--- src/rtl/pixel_scaler.sv ---
// Registered video coordinate scaler: maps raw hcount/vcount onto source-frame
// addresses with per-axis integer factors that are latched only at frame start.
module pixel_scaler #(
  parameter int H_WIDTH   = 11,
  parameter int V_WIDTH   = 10,
  parameter int SRC_W     = 240,
  parameter int SRC_H     = 320,
  parameter int MAX_SCALE = 4,
  parameter int SCALE_W   = 3
) (
  input  logic               clk_in,
  input  logic               rst_in,
  input  logic [SCALE_W-1:0] scale_h_in,
  input  logic [SCALE_W-1:0] scale_v_in,
  input  logic [H_WIDTH-1:0] hcount_in,
  input  logic [V_WIDTH-1:0] vcount_in,
  output logic [H_WIDTH-1:0] scaled_hcount_out,
  output logic [V_WIDTH-1:0] scaled_vcount_out,
  output logic               valid_addr_out,
  output logic [SCALE_W-1:0] active_scale_h_out,
  output logic [SCALE_W-1:0] active_scale_v_out
);

  localparam int SUB_W = (MAX_SCALE > 1) ? $clog2(MAX_SCALE) : 1;

  logic [SCALE_W-1:0] active_sx_reg, active_sx_next;
  logic [SCALE_W-1:0] active_sy_reg, active_sy_next;
  logic               locked_reg, locked_next;
  logic [SUB_W-1:0]   sub_h_reg, sub_h_next;
  logic [SUB_W-1:0]   sub_v_reg, sub_v_next;
  logic [H_WIDTH-1:0] sh_reg, sh_next;
  logic [V_WIDTH-1:0] sv_reg, sv_next;
  logic               valid_reg, valid_next;

  logic line_start;
  logic frame_start;
  logic h_wrap;
  logic v_wrap;

  // Out-of-range requests fall back to unity scaling.
  function automatic logic [SCALE_W-1:0] sanitise(input logic [SCALE_W-1:0] req);
    if (req == '0 || req > SCALE_W'(MAX_SCALE)) begin
      return SCALE_W'(1);
    end
    return req;
  endfunction

  assign line_start  = (hcount_in == '0);
  assign frame_start = line_start && (vcount_in == '0);
  assign h_wrap      = (SCALE_W'(sub_h_reg) == active_sx_reg - SCALE_W'(1));
  assign v_wrap      = (SCALE_W'(sub_v_reg) == active_sy_reg - SCALE_W'(1));

  always_comb begin
    active_sx_next = active_sx_reg;
    active_sy_next = active_sy_reg;
    locked_next    = locked_reg;
    sub_h_next     = sub_h_reg;
    sub_v_next     = sub_v_reg;
    sh_next        = sh_reg;
    sv_next        = sv_reg;

    if (frame_start) begin
      active_sx_next = sanitise(scale_h_in);
      active_sy_next = sanitise(scale_v_in);
      locked_next    = 1'b1;
    end

    // Sub-counters replace a divider: the scaled count steps once per factor.
    if (line_start) begin
      sub_h_next = '0;
      sh_next    = '0;
    end else if (h_wrap) begin
      sub_h_next = '0;
      if (sh_reg != H_WIDTH'(SRC_W)) begin
        sh_next = sh_reg + H_WIDTH'(1);
      end
    end else begin
      sub_h_next = sub_h_reg + SUB_W'(1);
    end

    if (line_start) begin
      if (vcount_in == '0) begin
        sub_v_next = '0;
        sv_next    = '0;
      end else if (v_wrap) begin
        sub_v_next = '0;
        if (sv_reg != V_WIDTH'(SRC_H)) begin
          sv_next = sv_reg + V_WIDTH'(1);
        end
      end else begin
        sub_v_next = sub_v_reg + SUB_W'(1);
      end
    end

    valid_next = locked_next && (sh_next < H_WIDTH'(SRC_W)) && (sv_next < V_WIDTH'(SRC_H));
  end

  always_ff @(posedge clk_in or posedge rst_in) begin
    if (rst_in) begin
      active_sx_reg <= SCALE_W'(1);
      active_sy_reg <= SCALE_W'(1);
      locked_reg    <= 1'b0;
      sub_h_reg     <= '0;
      sub_v_reg     <= '0;
      sh_reg        <= '0;
      sv_reg        <= '0;
      valid_reg     <= 1'b0;
    end else begin
      active_sx_reg <= active_sx_next;
      active_sy_reg <= active_sy_next;
      locked_reg    <= locked_next;
      sub_h_reg     <= sub_h_next;
      sub_v_reg     <= sub_v_next;
      sh_reg        <= sh_next;
      sv_reg        <= sv_next;
      valid_reg     <= valid_next;
    end
  end

  assign scaled_hcount_out  = sh_reg;
  assign scaled_vcount_out  = sv_reg;
  assign valid_addr_out     = valid_reg;
  assign active_scale_h_out = active_sx_reg;
  assign active_scale_v_out = active_sy_reg;

endmodule
--- config.mk ---
export PLATFORM = asap7
export DESIGN_NAME = pixel_scaler
export DESIGN_NICKNAME = d
export VERILOG_FILES = /design/src/rtl/pixel_scaler.sv
export SDC_FILE = /design/constraint.sdc
export NUM_CORES = 1
export LEC_CHECK = 0
export BUFFER_PORTS_ARGS = -buffer_cell BUFx2_ASAP7_75t_R
export CAP_MARGIN = 15
export CORE_UTILIZATION = 26
export CORNER = WC
export DETAILED_ROUTE_END_ITERATION = 7
export GPL_TIMING_DRIVEN = 0
export SYNTH_ARGS = -nofsm -noshare
export SYNTH_HDL_FRONTEND = slang
export SYNTH_SLANG_ARGS = --single-unit
--- constraint.sdc ---
# times in ps, capacitances in fF
create_clock -name clk_in -period 1400 [get_ports clk_in]
set_input_delay 140 -clock clk_in [delete_from_list [all_inputs] [get_ports clk_in]]
set_output_delay 140 -clock clk_in [all_outputs]
set_load 3 [all_outputs]
* After elaboration in Yosys (flattened, before gate mapping)
Cells that the tools add are included.
** Storage, ports and cells
- Bits in registers :: 33
- Output and inout port bits :: 28
- Logic and storage cells :: 51
** Cells by class
- $add $sub $neg :: 6
- Equal/unequal tests :: 4
- Reduce and logical (&&, ||, !) cells :: 9
- Multiplexer cells :: 20
- $lt $le $gt $ge :: 4
** Operators with widths (count)
- 10-bit two-way mux :: 4
- 11-bit two-way mux :: 3
- 3-bit two-way mux :: 4
- 11-bit by 1-bit adder with 11-bit output (second input constant) :: 1
- 11-bit logical NOT :: 1
- 11-bit by 8-bit less-than comparator with 1-bit output (second input constant) :: 1
- 11-bit by 8-bit inequality test with 1-bit output (second input constant) :: 1
- 10-bit by 1-bit adder with 10-bit output (second input constant) :: 1
- 10-bit logical NOT :: 1
- 10-bit by 9-bit less-than comparator with 1-bit output (second input constant) :: 1
- 10-bit by 9-bit inequality test with 1-bit output (second input constant) :: 1
- 2-bit two-way mux :: 4
- 2-bit by 3-bit equality test with 1-bit output :: 2
- 3-bit > comparator (second input constant) :: 2
- 3-bit logical NOT :: 2
- 3-bit by 1-bit subtractor with 3-bit output (second input constant) :: 2
- 1-bit two-way mux :: 5
- 2-bit by 1-bit adder with 2-bit output (second input constant) :: 2
- 1-bit logical AND :: 3
- 1-bit logical OR :: 2

* Logic depth before layout (Yosys ltp)
Gate-level depths: netlist of the first run.
- Word-level depth :: 7
- Mapped depth :: 9

* Worst setup path after synthesis of the first run
OpenSTA, ideal clock, no wires.
- Path type :: input port to flip-flop
- From :: input hcount_in[1]
- To :: register valid_reg, in the netlist valid_addr_out
- Data required time :: 1364.0 ps
- Arrival time :: 541.1 ps
- Library setup time :: 36.0 ps
- Setup slack :: 822.9 ps
- Cell stages on the path :: 8
- Cell sequence :: OR4x1 OR5x1 BUFx6f OR5x1 NOR2x1 XNOR2x2 NAND2x1 AND4x2
** On the way
- Longest elaborated chain between the ends :: 5
- Elaborated cells on any way between the ends :: 9
- Those cells by class :: order compare (2); mux (3); reduce/logical (4)
** RTL lines
- start: declaration :: line 15 : input logic [H_WIDTH-1:0] hcount_in,
- 11-bit logical NOT * :: line 48 : assign line_start = (hcount_in == '0);
- 11-bit two-way mux or 1-bit logical AND (tied branches) :: line 69, 49
- 11-bit by 8-bit less-than comparator with 1-bit output or 1-bit two-way mux (tied branches) :: line 95, 62
- 1-bit logical AND :: line 95 : valid_next = locked_next && (sh_next < H_WIDTH'(SRC_W)) && (sv_next < V_WIDTH'(SRC_H));
- 1-bit logical AND * :: line 95
- net valid_next :: line 33 : logic valid_reg, valid_next;
- end signal: assignment :: line 116 : valid_reg <= valid_next;
- end: declaration :: line 33
Mark *: on every way through the listed nets, which the timed path passes. The rest lies on a longest branch.
A chain may end at the register's enable or synchronous reset.

* Worst setup path after layout of the first run
- From :: register sv_reg[0], in the netlist scaled_vcount_out[0]
- To :: register valid_reg, in the netlist valid_addr_out
** On the way
- Longest elaborated chain between the ends :: 7
- Elaborated cells on any way between the ends :: 8
- Those cells by class :: add/sub (1); order compare (1); eq/ne (1); mux (4); reduce/logical (1)
** RTL lines
- start: declaration :: line 32 : logic [V_WIDTH-1:0] sv_reg, sv_next;
- start signal: assignment :: line 115 : sv_reg <= sv_next;
- 10-bit by 1-bit adder with 10-bit output or 10-bit by 9-bit inequality test with 1-bit output (tied branches) :: line 88, 87
- 10-bit two-way mux :: line 87 : if (sv_reg != V_WIDTH'(SRC_H)) begin
- 10-bit two-way mux :: line 85 : end else if (v_wrap) begin
- 10-bit two-way mux :: line 82 : if (vcount_in == '0) begin
- 10-bit two-way mux * :: line 81 : if (line_start) begin
- 10-bit by 9-bit less-than comparator with 1-bit output * :: line 95
- 1-bit logical AND * :: line 95
- net valid_next :: line 33
Marks and branches as above.

==> out/summary.txt, run 1 <==
Tcrit/Tclk final -> 39.5%
Via density -> 5.75
DP Area -> 36.8 µm²
Drt pass-1 iters -> 2
Worst Setup End Kind -> flip-flop
Clk network pwr share -> 27.2%
Count of unique library cells instantiated by Yosys -> 27
Worst EP arrival -> 600 ps
FP Rows -> 38
Clk buf depth -> 2
Fill count -> 525
Adder-cell share of the synthesized area -> 0%
Vert. Die Dim -> 12.5 µm
CTS buffer count -> 5
Unrepaired setup endpoints after global routing -> false
Power per cell area -> 1200 nW/µm²
Setup_tns -> 0 ps
Seq pwr share -> 45.0%
Routability Congestion -> 0.552
Ports -> 57
Period minus WS final -> 553 ps
Final setup viols -> 0
Critical path class -> flip-flop to flip-flop
Final worst setup slack -> 847 ps
Max-slew headroom at the worst pin -> 71.3%
Vias -> 2215
Mapped Cells -> 212
Post-DR wirelength/cell -> 1.55 µm
P_leak -> 435 nW
Largest family of logic cells by synthesized area -> simple AND/OR/NAND/NOR gates
Largest net degree at the start of global routing -> 15
Post-synthesis register bit count -> 33
F_max -> 1.81 GHz
Global-route wire length before repair -> 975 µm
Status -> finished, final reports clean
CTS clock-pin slew for the worst setup and hold paths -> 47 ps
HP Class -> input port to asynchronous set/reset pin
Compound-Gate Fraction of Synth Area -> 12.2%
Worst EP required -> 1447 ps
Clock skew -> 7.36 ps
Worst reg-to-reg path cell count -> 7
# clock sinks -> 33
Largest register FFs -> 11
Worst slew pin tran -> 91.8 ps
Post-detail-place hpwl -> 480 µm
Initial core utilization -> 26.8%
Setup bufs post-CTS -> 0
Switching share of power -> 34.0%
Warning count from the yosys run -> 1
Synth top area share -> 43.7%
Htree depth -> 2
Peak supply drop -> 0.536 mV
Die W -> 12.5 µm
CTS root buf -> BUFx2
Post-Syn Area -> 28.6 µm²
Final nets -> 338
Total Wirelength -> 598 µm
Buffers on Ports -> 56
DIE AREA -> 156 µm²
First DRT Iteration DRCs -> 61
Mean Syn Cell Area -> 0.135 µm²
Pint -> 0.0292 mW
Ranking of synthesized cells by area -> DFFASRHQNx1 44%, XNOR2x2 6.7%, INVx1 6.1%
# diodes -> 0
Switching power -> 0.0153 mW
Post-synthesis simple-gate area fraction -> 27.4%
Area delta synth->final -> 30.5%
Clk Latency, worst-skew pair -> 75 ps
Crit path launch type -> flip-flop
Post-placement setup slack -> 782 ps
Overall routing resource usage -> 4.85%
FF/Latch Area -> 12.5 µm²
Max cap viols -> 0
Combinational fraction of design power -> 27.8%
Final Max Slew Viols -> 0
Final non-filler cell area -> 37.4 µm²
Hold buffer count at CTS -> 0
PostCTS Resize Cnt -> 0
Hold Fails Final Rpt -> 0
DRC viols -> 0
ANT nets after route -> 0
Core Region -> 107 µm²
Post-synthesis xor/xnor area fraction -> 7.84%
CP Max Fanout -> 7
CTS tree -> built
Share of post-route cells with drive strength above 1 -> 36.9%
Multi-input logic area -> 13.6 µm²
Top cell type by total area after synthesis -> DFFASRHQNx1
Sequential-to-total area share from yosys stat -> 43.7%
Vias in the first global route -> 2135
Grt total ovfl -> 0
-- cells in the final DEF, fill, tap and decap left out --
cell type | synthesis | final
BUFx2 | 7 | 69
INVx1 | 40 | 39
DFFASRHQNx1 | 33 | 33
TIEHIx1 | 1 | 33
OR4x1 | 16 | 16
OR3x1 | 13 | 13
XNOR2x2 | 12 | 12
AND2x2 | 12 | 12
AO21x1 | 12 | 12
AND3x1 | 11 | 11
OAI21x1 | 9 | 9
AND4x1 | 7 | 7
OR5x1 | 5 | 5
OR2x2 | 5 | 5
NOR2x1 | 5 | 5
OA21x2 | 4 | 4
NAND2x1 | 4 | 4
AOI21x1 | 3 | 3
XOR2x2 | 2 | 2
OA211x2 | 2 | 2
NOR3x1 | 2 | 2
AO221x1 | 2 | 2
BUFx10 | 0 | 2
BUFx6f | 1 | 1
BUFx3 | 1 | 1
AND5x1 | 1 | 1
AO21x2 | 1 | 1
AND4x2 | 1 | 1
INVx2 | 0 | 1
BUFx8 | 0 | 1
-- power by group through the flow --
stage                     Sequential, mW  Clock, mW  Combinational [mW]
after global placement            0.0208          0              0.0122
after CTS                         0.0203     0.0125              0.0126
after global routing              0.0205     0.0131              0.0132
after floorplan                   0.0205          0             0.00861
after detailed placement          0.0208          0              0.0126
final                             0.0202     0.0122              0.0125
-- metal layers --
layer | share of wire, % | track usage, % | routed length, µm | up-vias
M1 | - | - | - | 876
M2 | 41 | 10.8 | 243 | 1198
M3 | 44 | 8.85 | 261 | 121
M4 | 12 | 2.83 | 71 | 20
M5 | 3.7 | 1.49 | 22 | 0
M6 | 0 | 0 | 0 | 0
M7 | 0 | 0 | 0 | -
-- critical path, cell delays in order (launching register included) --
cell	delay, ps
DFFASRHQNx1	131
OR4x1	80
OR3x1	70
OR5x1	90
NOR2x1	22
XNOR2x2	56
NAND2x1	20
AND4x2	53
-- stage by stage --
step	cells	util (%)	hold slack, ps	power, mW
floorplan	244	-	75.0	0.0291
global placement	376	34.0	78.3	0.0330
detailed placement	378	34.4	78.6	0.0334
CTS	385	34.9	65.6	0.0454
global route	385	34.9	62.4	0.0468
finish	385	34.9	68.7	0.0449
-- layout make-up --
class / instances / share of cell area (%)
multi-input cells: 129 / 36.4
flip-flops and latches: 33 / 33.5
repair buffers: 58 / 12.0
well taps: 76 / 5.93
inverters: 40 / 4.72
tie cells: 33 / 3.86
plain buffers: 9 / 1.99
clock buffers: 7 / 1.64
-- Yosys cell counts --
cell type    count
INVx1           40
DFFASRHQNx1     33
OR4x1           16
OR3x1           13
AND2x2          12
AO21x1          12
XNOR2x2         12
AND3x1          11
OAI21x1          9
AND4x1           7
BUFx2            7
NOR2x1           5
OR2x2            5
OR5x1            5
NAND2x1          4
OA21x2           4
AOI21x1          3
AO221x1          2
NOR3x1           2
OA211x2          2
XOR2x2           2
AND4x2           1
AND5x1           1
AO21x2           1
BUFx3            1
BUFx6f           1
TIEHIx1          1
-- cells by family after synthesis --
| kind of cell | Yosys count |
|---|---|
| buffers and inverters | 49 |
| flip-flops | 33 |
| other | 1 |
| AND/OR/NAND/NOR | 82 |
| AO/OA/AOI/OAI | 33 |
| XOR/XNOR | 14 |
-- final timing paths --
kind,startpoint,endpoint,slack [ps]
worst max-delay path,scaled_vcount_out[0],valid_addr_out,847
worst min-delay path,rst_in,scaled_hcount_out[2],69
worst max register to register,scaled_vcount_out[0],valid_addr_out,847
worst min register to register,locked_reg,locked_reg,78
max in group asynchronous,rst_in,valid_addr_out,1207
min in group clk_in,locked_reg,locked_reg,78
Power figures use the tool's default switching activity.
==> inputs of run 2 (changes only) <==
Clock period 1400 ps to 540 ps, I/O delays scaled along.
==> run 2 against run 1 <==
Clock skew barely moved. Non-clock buffer count rose by 5. Worst setup slack got worse by 830 ps.
==> out/summary.txt, run 2 (synthesized netlist as in run 1, its figures left out) <==
Status -> finished, final reports clean
Fin cells -> 390
DIE AREA -> 156 µm²
HP Class -> input port to flip-flop
Most common cell after layout, fill and taps aside -> BUFx2
CP max stage delay -> 111 ps
Setup_tns -> 0 ps
Power per cell area -> 3070 nW/µm²
DRC viols -> 0
Final setup viols -> 0
Core Region -> 107 µm²
Period minus WS final -> 525 ps
Vias -> 2242
CTS root buf -> BUFx2
Clk network pwr share -> 27.3%
CP top delay family -> simple AND/OR/NAND/NOR gates
Worst EP arrival -> 572 ps
# diodes -> 0
Crit path launch type -> flip-flop
Unrepaired setup endpoints after global routing -> false
P_leak -> 442 nW
Grt total ovfl -> 0
# clock sinks -> 33
Share of post-route cells with drive strength above 1 -> 37.9%
Clk buf depth -> 2
Htree depth -> 2
Ports -> 57
Worst EP required -> 587 ps
Most frequent cells in the layout -> 74 x BUFx2, 39 x INVx1, 33 x DFFASRHQNx1, 33 x TIEHIx1, 16 x OR4x1
Worst path cell trace -> OR4x1 > OR3x1 > OR5x1 > NOR2x1 > XNOR2x2 > NAND2x1 > AND4x2
Largest register FFs -> 11
FP Rows -> 38
Vias in the first global route -> 2154
Combinational fraction of design power -> 27.5%
Final Util -> 35.3%
Critical path class -> flip-flop to flip-flop
Via density -> 5.75
CP Max Fanout -> 5
Final nets -> 343
CTS buffer count -> 5
CP max stage cell -> DFFASRHQNx1
Largest net degree at the start of global routing -> 15
Initial core utilization -> 26.8%
Clk Latency, worst-skew pair -> 76 ps
Routability Congestion -> 0.552
Pint -> 0.0758 mW
First DRT Iteration DRCs -> 54
Max-slew headroom at the worst pin -> 73.7%
PostCTS Resize Cnt -> 0
Hold Fails Final Rpt -> 0
ANT nets after route -> 0
Max cap viols -> 0
Vert. Die Dim -> 12.5 µm
Total Wirelength -> 598 µm
Worst slew pin tran -> 84.2 ps
Overall routing resource usage -> 4.87%
Area delta synth->final -> 31.8%
Seq pwr share -> 45.2%
Drt pass-1 iters -> 2
CTS clock-pin slew for the worst setup and hold paths -> 47 ps
Worst Setup End Kind -> flip-flop
CP bufs+invs -> 0
Switching share of power -> 34.2%
Peak supply drop -> 1.39 mV
Post-DR wirelength/cell -> 1.53 µm
F_max -> 1.91 GHz
CTS tree -> built
Global-route wire length before repair -> 978 µm
Tcrit/Tclk final -> 97.1%
Switching power -> 0.0396 mW
Buffers on Ports -> 56
Placed insts -> 378
Die W -> 12.5 µm
Final Max Slew Viols -> 0
Post-detail-place hpwl -> 480 µm
Clock skew -> 7.32 ps
## run 2: final cells by class
class	count	area, µm²
multi-input combinational	129	13.6
inverter	40	1.76
tap	76	2.22
sequential	33	12.5
timing repair buffer	63	4.86
clock buffer	7	0.612
fill	528	69.2
tie	33	1.44
buffer	9	0.744
## run 2: what timing repair did
item,4_1_cts,5_1_grt
hold endpoints to repair,7,0
hold buffers,1,0
endpoints found under the setup margin,1,1
setup buffers,2,2
## run 2: per-layer routing
metal	wire [µm]	global-route usage, %	up-vias
M4	73	2.83	20
M5	22	1.49	0
M1	-	-	886
M2	238	10.7	1212
M6	0	0	0
M7	0	0	-
M3	264	8.95	124
## run 2: worst paths after layout
path | startpoint | end | slack, ps | cells after the start
min reg2reg | locked_reg | locked_reg | 78 | 1
min | scale_h_in[0] | active_scale_h_out[2] | 3 | 3
max in group asynchronous | rst_in | valid_addr_out | 407 | 5
max | scaled_vcount_out[3] | valid_addr_out | 15 | 7
min in group asynchronous | rst_in | scaled_hcount_out[2] | 8 | 3
max reg2reg | scaled_vcount_out[3] | valid_addr_out | 15 | 7
## run 2: power by group through the flow
stage | clock network (mW) | registers [mW] | logic, mW
after floorplan | 0 | 0.0529 | 0.0219
after global placement | 0 | 0.0537 | 0.0311
after detailed placement | 0 | 0.0538 | 0.0321
after CTS | 0.0324 | 0.0524 | 0.0323
after global routing | 0.0340 | 0.0529 | 0.0338
final | 0.0316 | 0.0523 | 0.0319
## run 2: stage by stage
step | hold WS [ps] | cell area [µm²] | worst slack [ps] | power, mW
after floorplan | 65.9 | 30.0 | 19.6 | 0.0749
after global placement | 78.3 | 36.3 | -0.00827 | 0.0848
after detailed placement | 72.1 | 36.8 | -2.33 | 0.0858
after CTS | 1.48 | 37.6 | 7.63 | 0.117
after global routing | 0.375 | 37.7 | 1.24 | 0.121
final | 3.43 | 37.7 | 15.4 | 0.116
## run 2: worst reg2reg max path, stage delays in order (launching register included)
cell and delay, ps:
DFFASRHQNx1 111, OR4x1 72, OR3x1 70, OR5x1 90, NOR2x1 22, XNOR2x2 56
NAND2x1 20, AND4x2 53
==> inputs of run 3 (changes only) <==
Settings changed: CTS_BUF_LIST from default to BUFx4_ASAP7_75t_R BUFx8_ASAP7_75t_R, CTS_CLUSTER_SIZE from default to 24.
==> run 3 against run 2 <==
Combinational power barely moved. Die area stayed put. Sequential cell count did not move. Clock-buffer cell count stayed put. Critical endpoint unchanged. Sequential power barely moved. Clock skew decreased by 2.9 ps. Register-to-register slack is essentially flat.
==> out/summary.txt, run 3 (synthesized netlist as in run 1, its figures left out) <==
P_leak -> 448 nW
Fin cells -> 391
Clock skew -> 4.44 ps
Vias -> 2248
CP max stage delay -> 108 ps
Top layer in use -> M5
Total power -> 0.123 mW
Unrepaired setup endpoints after global routing -> false
Vert. Die Dim -> 12.5 µm
Clk Latency, worst-skew pair -> 79 ps
CP Max Fanout -> 5
Initial core utilization -> 26.8%
Total Wirelength -> 604 µm
Grt total ovfl -> 0
DIE AREA -> 156 µm²
RR Startpoint -> scaled_vcount_out[1]
CTS root buf -> BUFx4
Final Max Slew Viols -> 0
CP top delay family -> simple AND/OR/NAND/NOR gates
Routability Congestion -> 0.552
Post-detail-place hpwl -> 480 µm
DRC viols -> 0
HP Class -> input port to flip-flop
CP Launch Point -> scaled_vcount_out[1]
Tcrit/Tclk final -> 97.4%
Placed insts -> 378
Vias in the first global route -> 2150
Peak supply drop -> 1.39 mV
Critical path class -> flip-flop to flip-flop
CTS clock-pin slew for the worst setup and hold paths -> 31 ps
Largest net degree at the start of global routing -> 15
Buffers on Ports -> 56
Htree depth -> 2
First DRT Iteration DRCs -> 59
PostCTS Resize Cnt -> 0
Most frequent cells in the layout -> 69 x BUFx2, 39 x INVx1, 33 x DFFASRHQNx1, 33 x TIEHIx1, 16 x OR4x1
Global-route wire length before repair -> 980 µm
Ports -> 57
Final nets -> 344
# diodes -> 0
Worst EP arrival -> 576 ps
ANT nets after route -> 0
Crit path launch type -> flip-flop
M3 routed WL -> 265 µm
Clk buf depth -> 2
Power per cell area -> 3240 nW/µm²
Drt pass-1 iters -> 4
Largest register FFs -> 11
Period minus WS final -> 526 ps
CTS buffer count -> 5
M4 WL -> 72 µm
CP max stage cell -> DFFASRHQNx1
FP Rows -> 38
Area delta synth->final -> 32.6%
Fill count -> 527
Max-slew headroom at the worst pin -> 73.6%
Worst Setup End Kind -> flip-flop
Max cap viols -> 0
Share of post-route cells with drive strength above 1 -> 38.1%
Core Region -> 107 µm²
Hold Fails Final Rpt -> 0
M2 Wirelength -> 242 µm
CTS tree -> built
Final setup viols -> 0
Worst slew pin tran -> 84.5 ps
Hold Startpoint -> scale_h_in[0]
Via density -> 5.75
Post-DR wirelength/cell -> 1.54 µm
Overall routing resource usage -> 4.92%
Worst path cell trace -> OR4x1 > OR3x1 > OR5x1 > NOR2x1 > XNOR2x2 > NAND2x1 > AND4x2
F_max -> 1.90 GHz
Worst EP required -> 590 ps
CP bufs+invs -> 0
Die W -> 12.5 µm
# clock sinks -> 33
Status -> finished, final reports clean
Most common cell after layout, fill and taps aside -> BUFx2
-- run 3: per-stage QoR --
| stage | util (%) | area, µm² | setup TNS (ps) | setup slack [ps] | hold slack (ps) |
|---|---|---|---|---|---|
| 2_1_floorplan | - | 30.0 | 0 | 19.6 | 65.9 |
| 3_3_place_gp | 34.0 | 36.3 | -0.00827 | -0.00827 | 78.3 |
| 3_5_place_dp | 34.4 | 36.8 | -2.33 | -2.33 | 72.1 |
| 4_1_cts | 35.2 | 37.7 | 0 | 1.05 | 3.98 |
| 5_1_grt | 35.5 | 38.0 | 0 | 1.56 | 4.69 |
| 6_report | 35.5 | 38.0 | 0 | 14.2 | 4.25 |
-- run 3: power breakdown --
part | switching, mW | total (mW) | internal [mW]
sequential | 0.00529 | 0.0526 | 0.0472
clock | 0.0181 | 0.0386 | 0.0205
combinational | 0.0164 | 0.0319 | 0.0152
-- run 3: cell type report --
class                      count  area, µm²  area share [%]
buffer                         9      0.744            1.96
inverter                      40       1.76            4.64
tie                           33       1.44            3.80
clock buffer                   7      0.787            2.07
tap                           76       2.22            5.83
sequential                    33       12.5            32.9
multi-input combinational    129       13.6            35.8
timing repair buffer          64       4.93            13.0
-- run 3: per-layer routing --
layer / global-route usage [%] / up-vias
M1: - / 888
M2: 10.9 / 1216
M3: 8.93 / 123
M4: 2.77 / 21
M5: 1.73 / 0
M6: 0 / 0
M7: 0 / -
-- run 3: final timing paths --
path	endpoint	slack (ps)	depth (start not counted)
setup / recovery	valid_addr_out	14	7
max in group asynchronous	valid_addr_out	411	5
hold / removal	active_scale_h_out[2]	4	3
setup reg to reg	valid_addr_out	14	7
min in group asynchronous	scaled_hcount_out[3]	11	3
hold reg to reg	locked_reg	79	1
-- run 3: timing repair --
item / CTS / global route
setup buffers: 1 / 4
hold buffers: 1 / 0
setup endpoints to repair: 1 / 1
hold endpoints to repair: 7 / 0
pin swaps: 0 / 0
-- run 3: tightest hold or removal path: stages --
cell	delay [ps]
BUFx2	20
OR4x1	23
OAI21x1	11
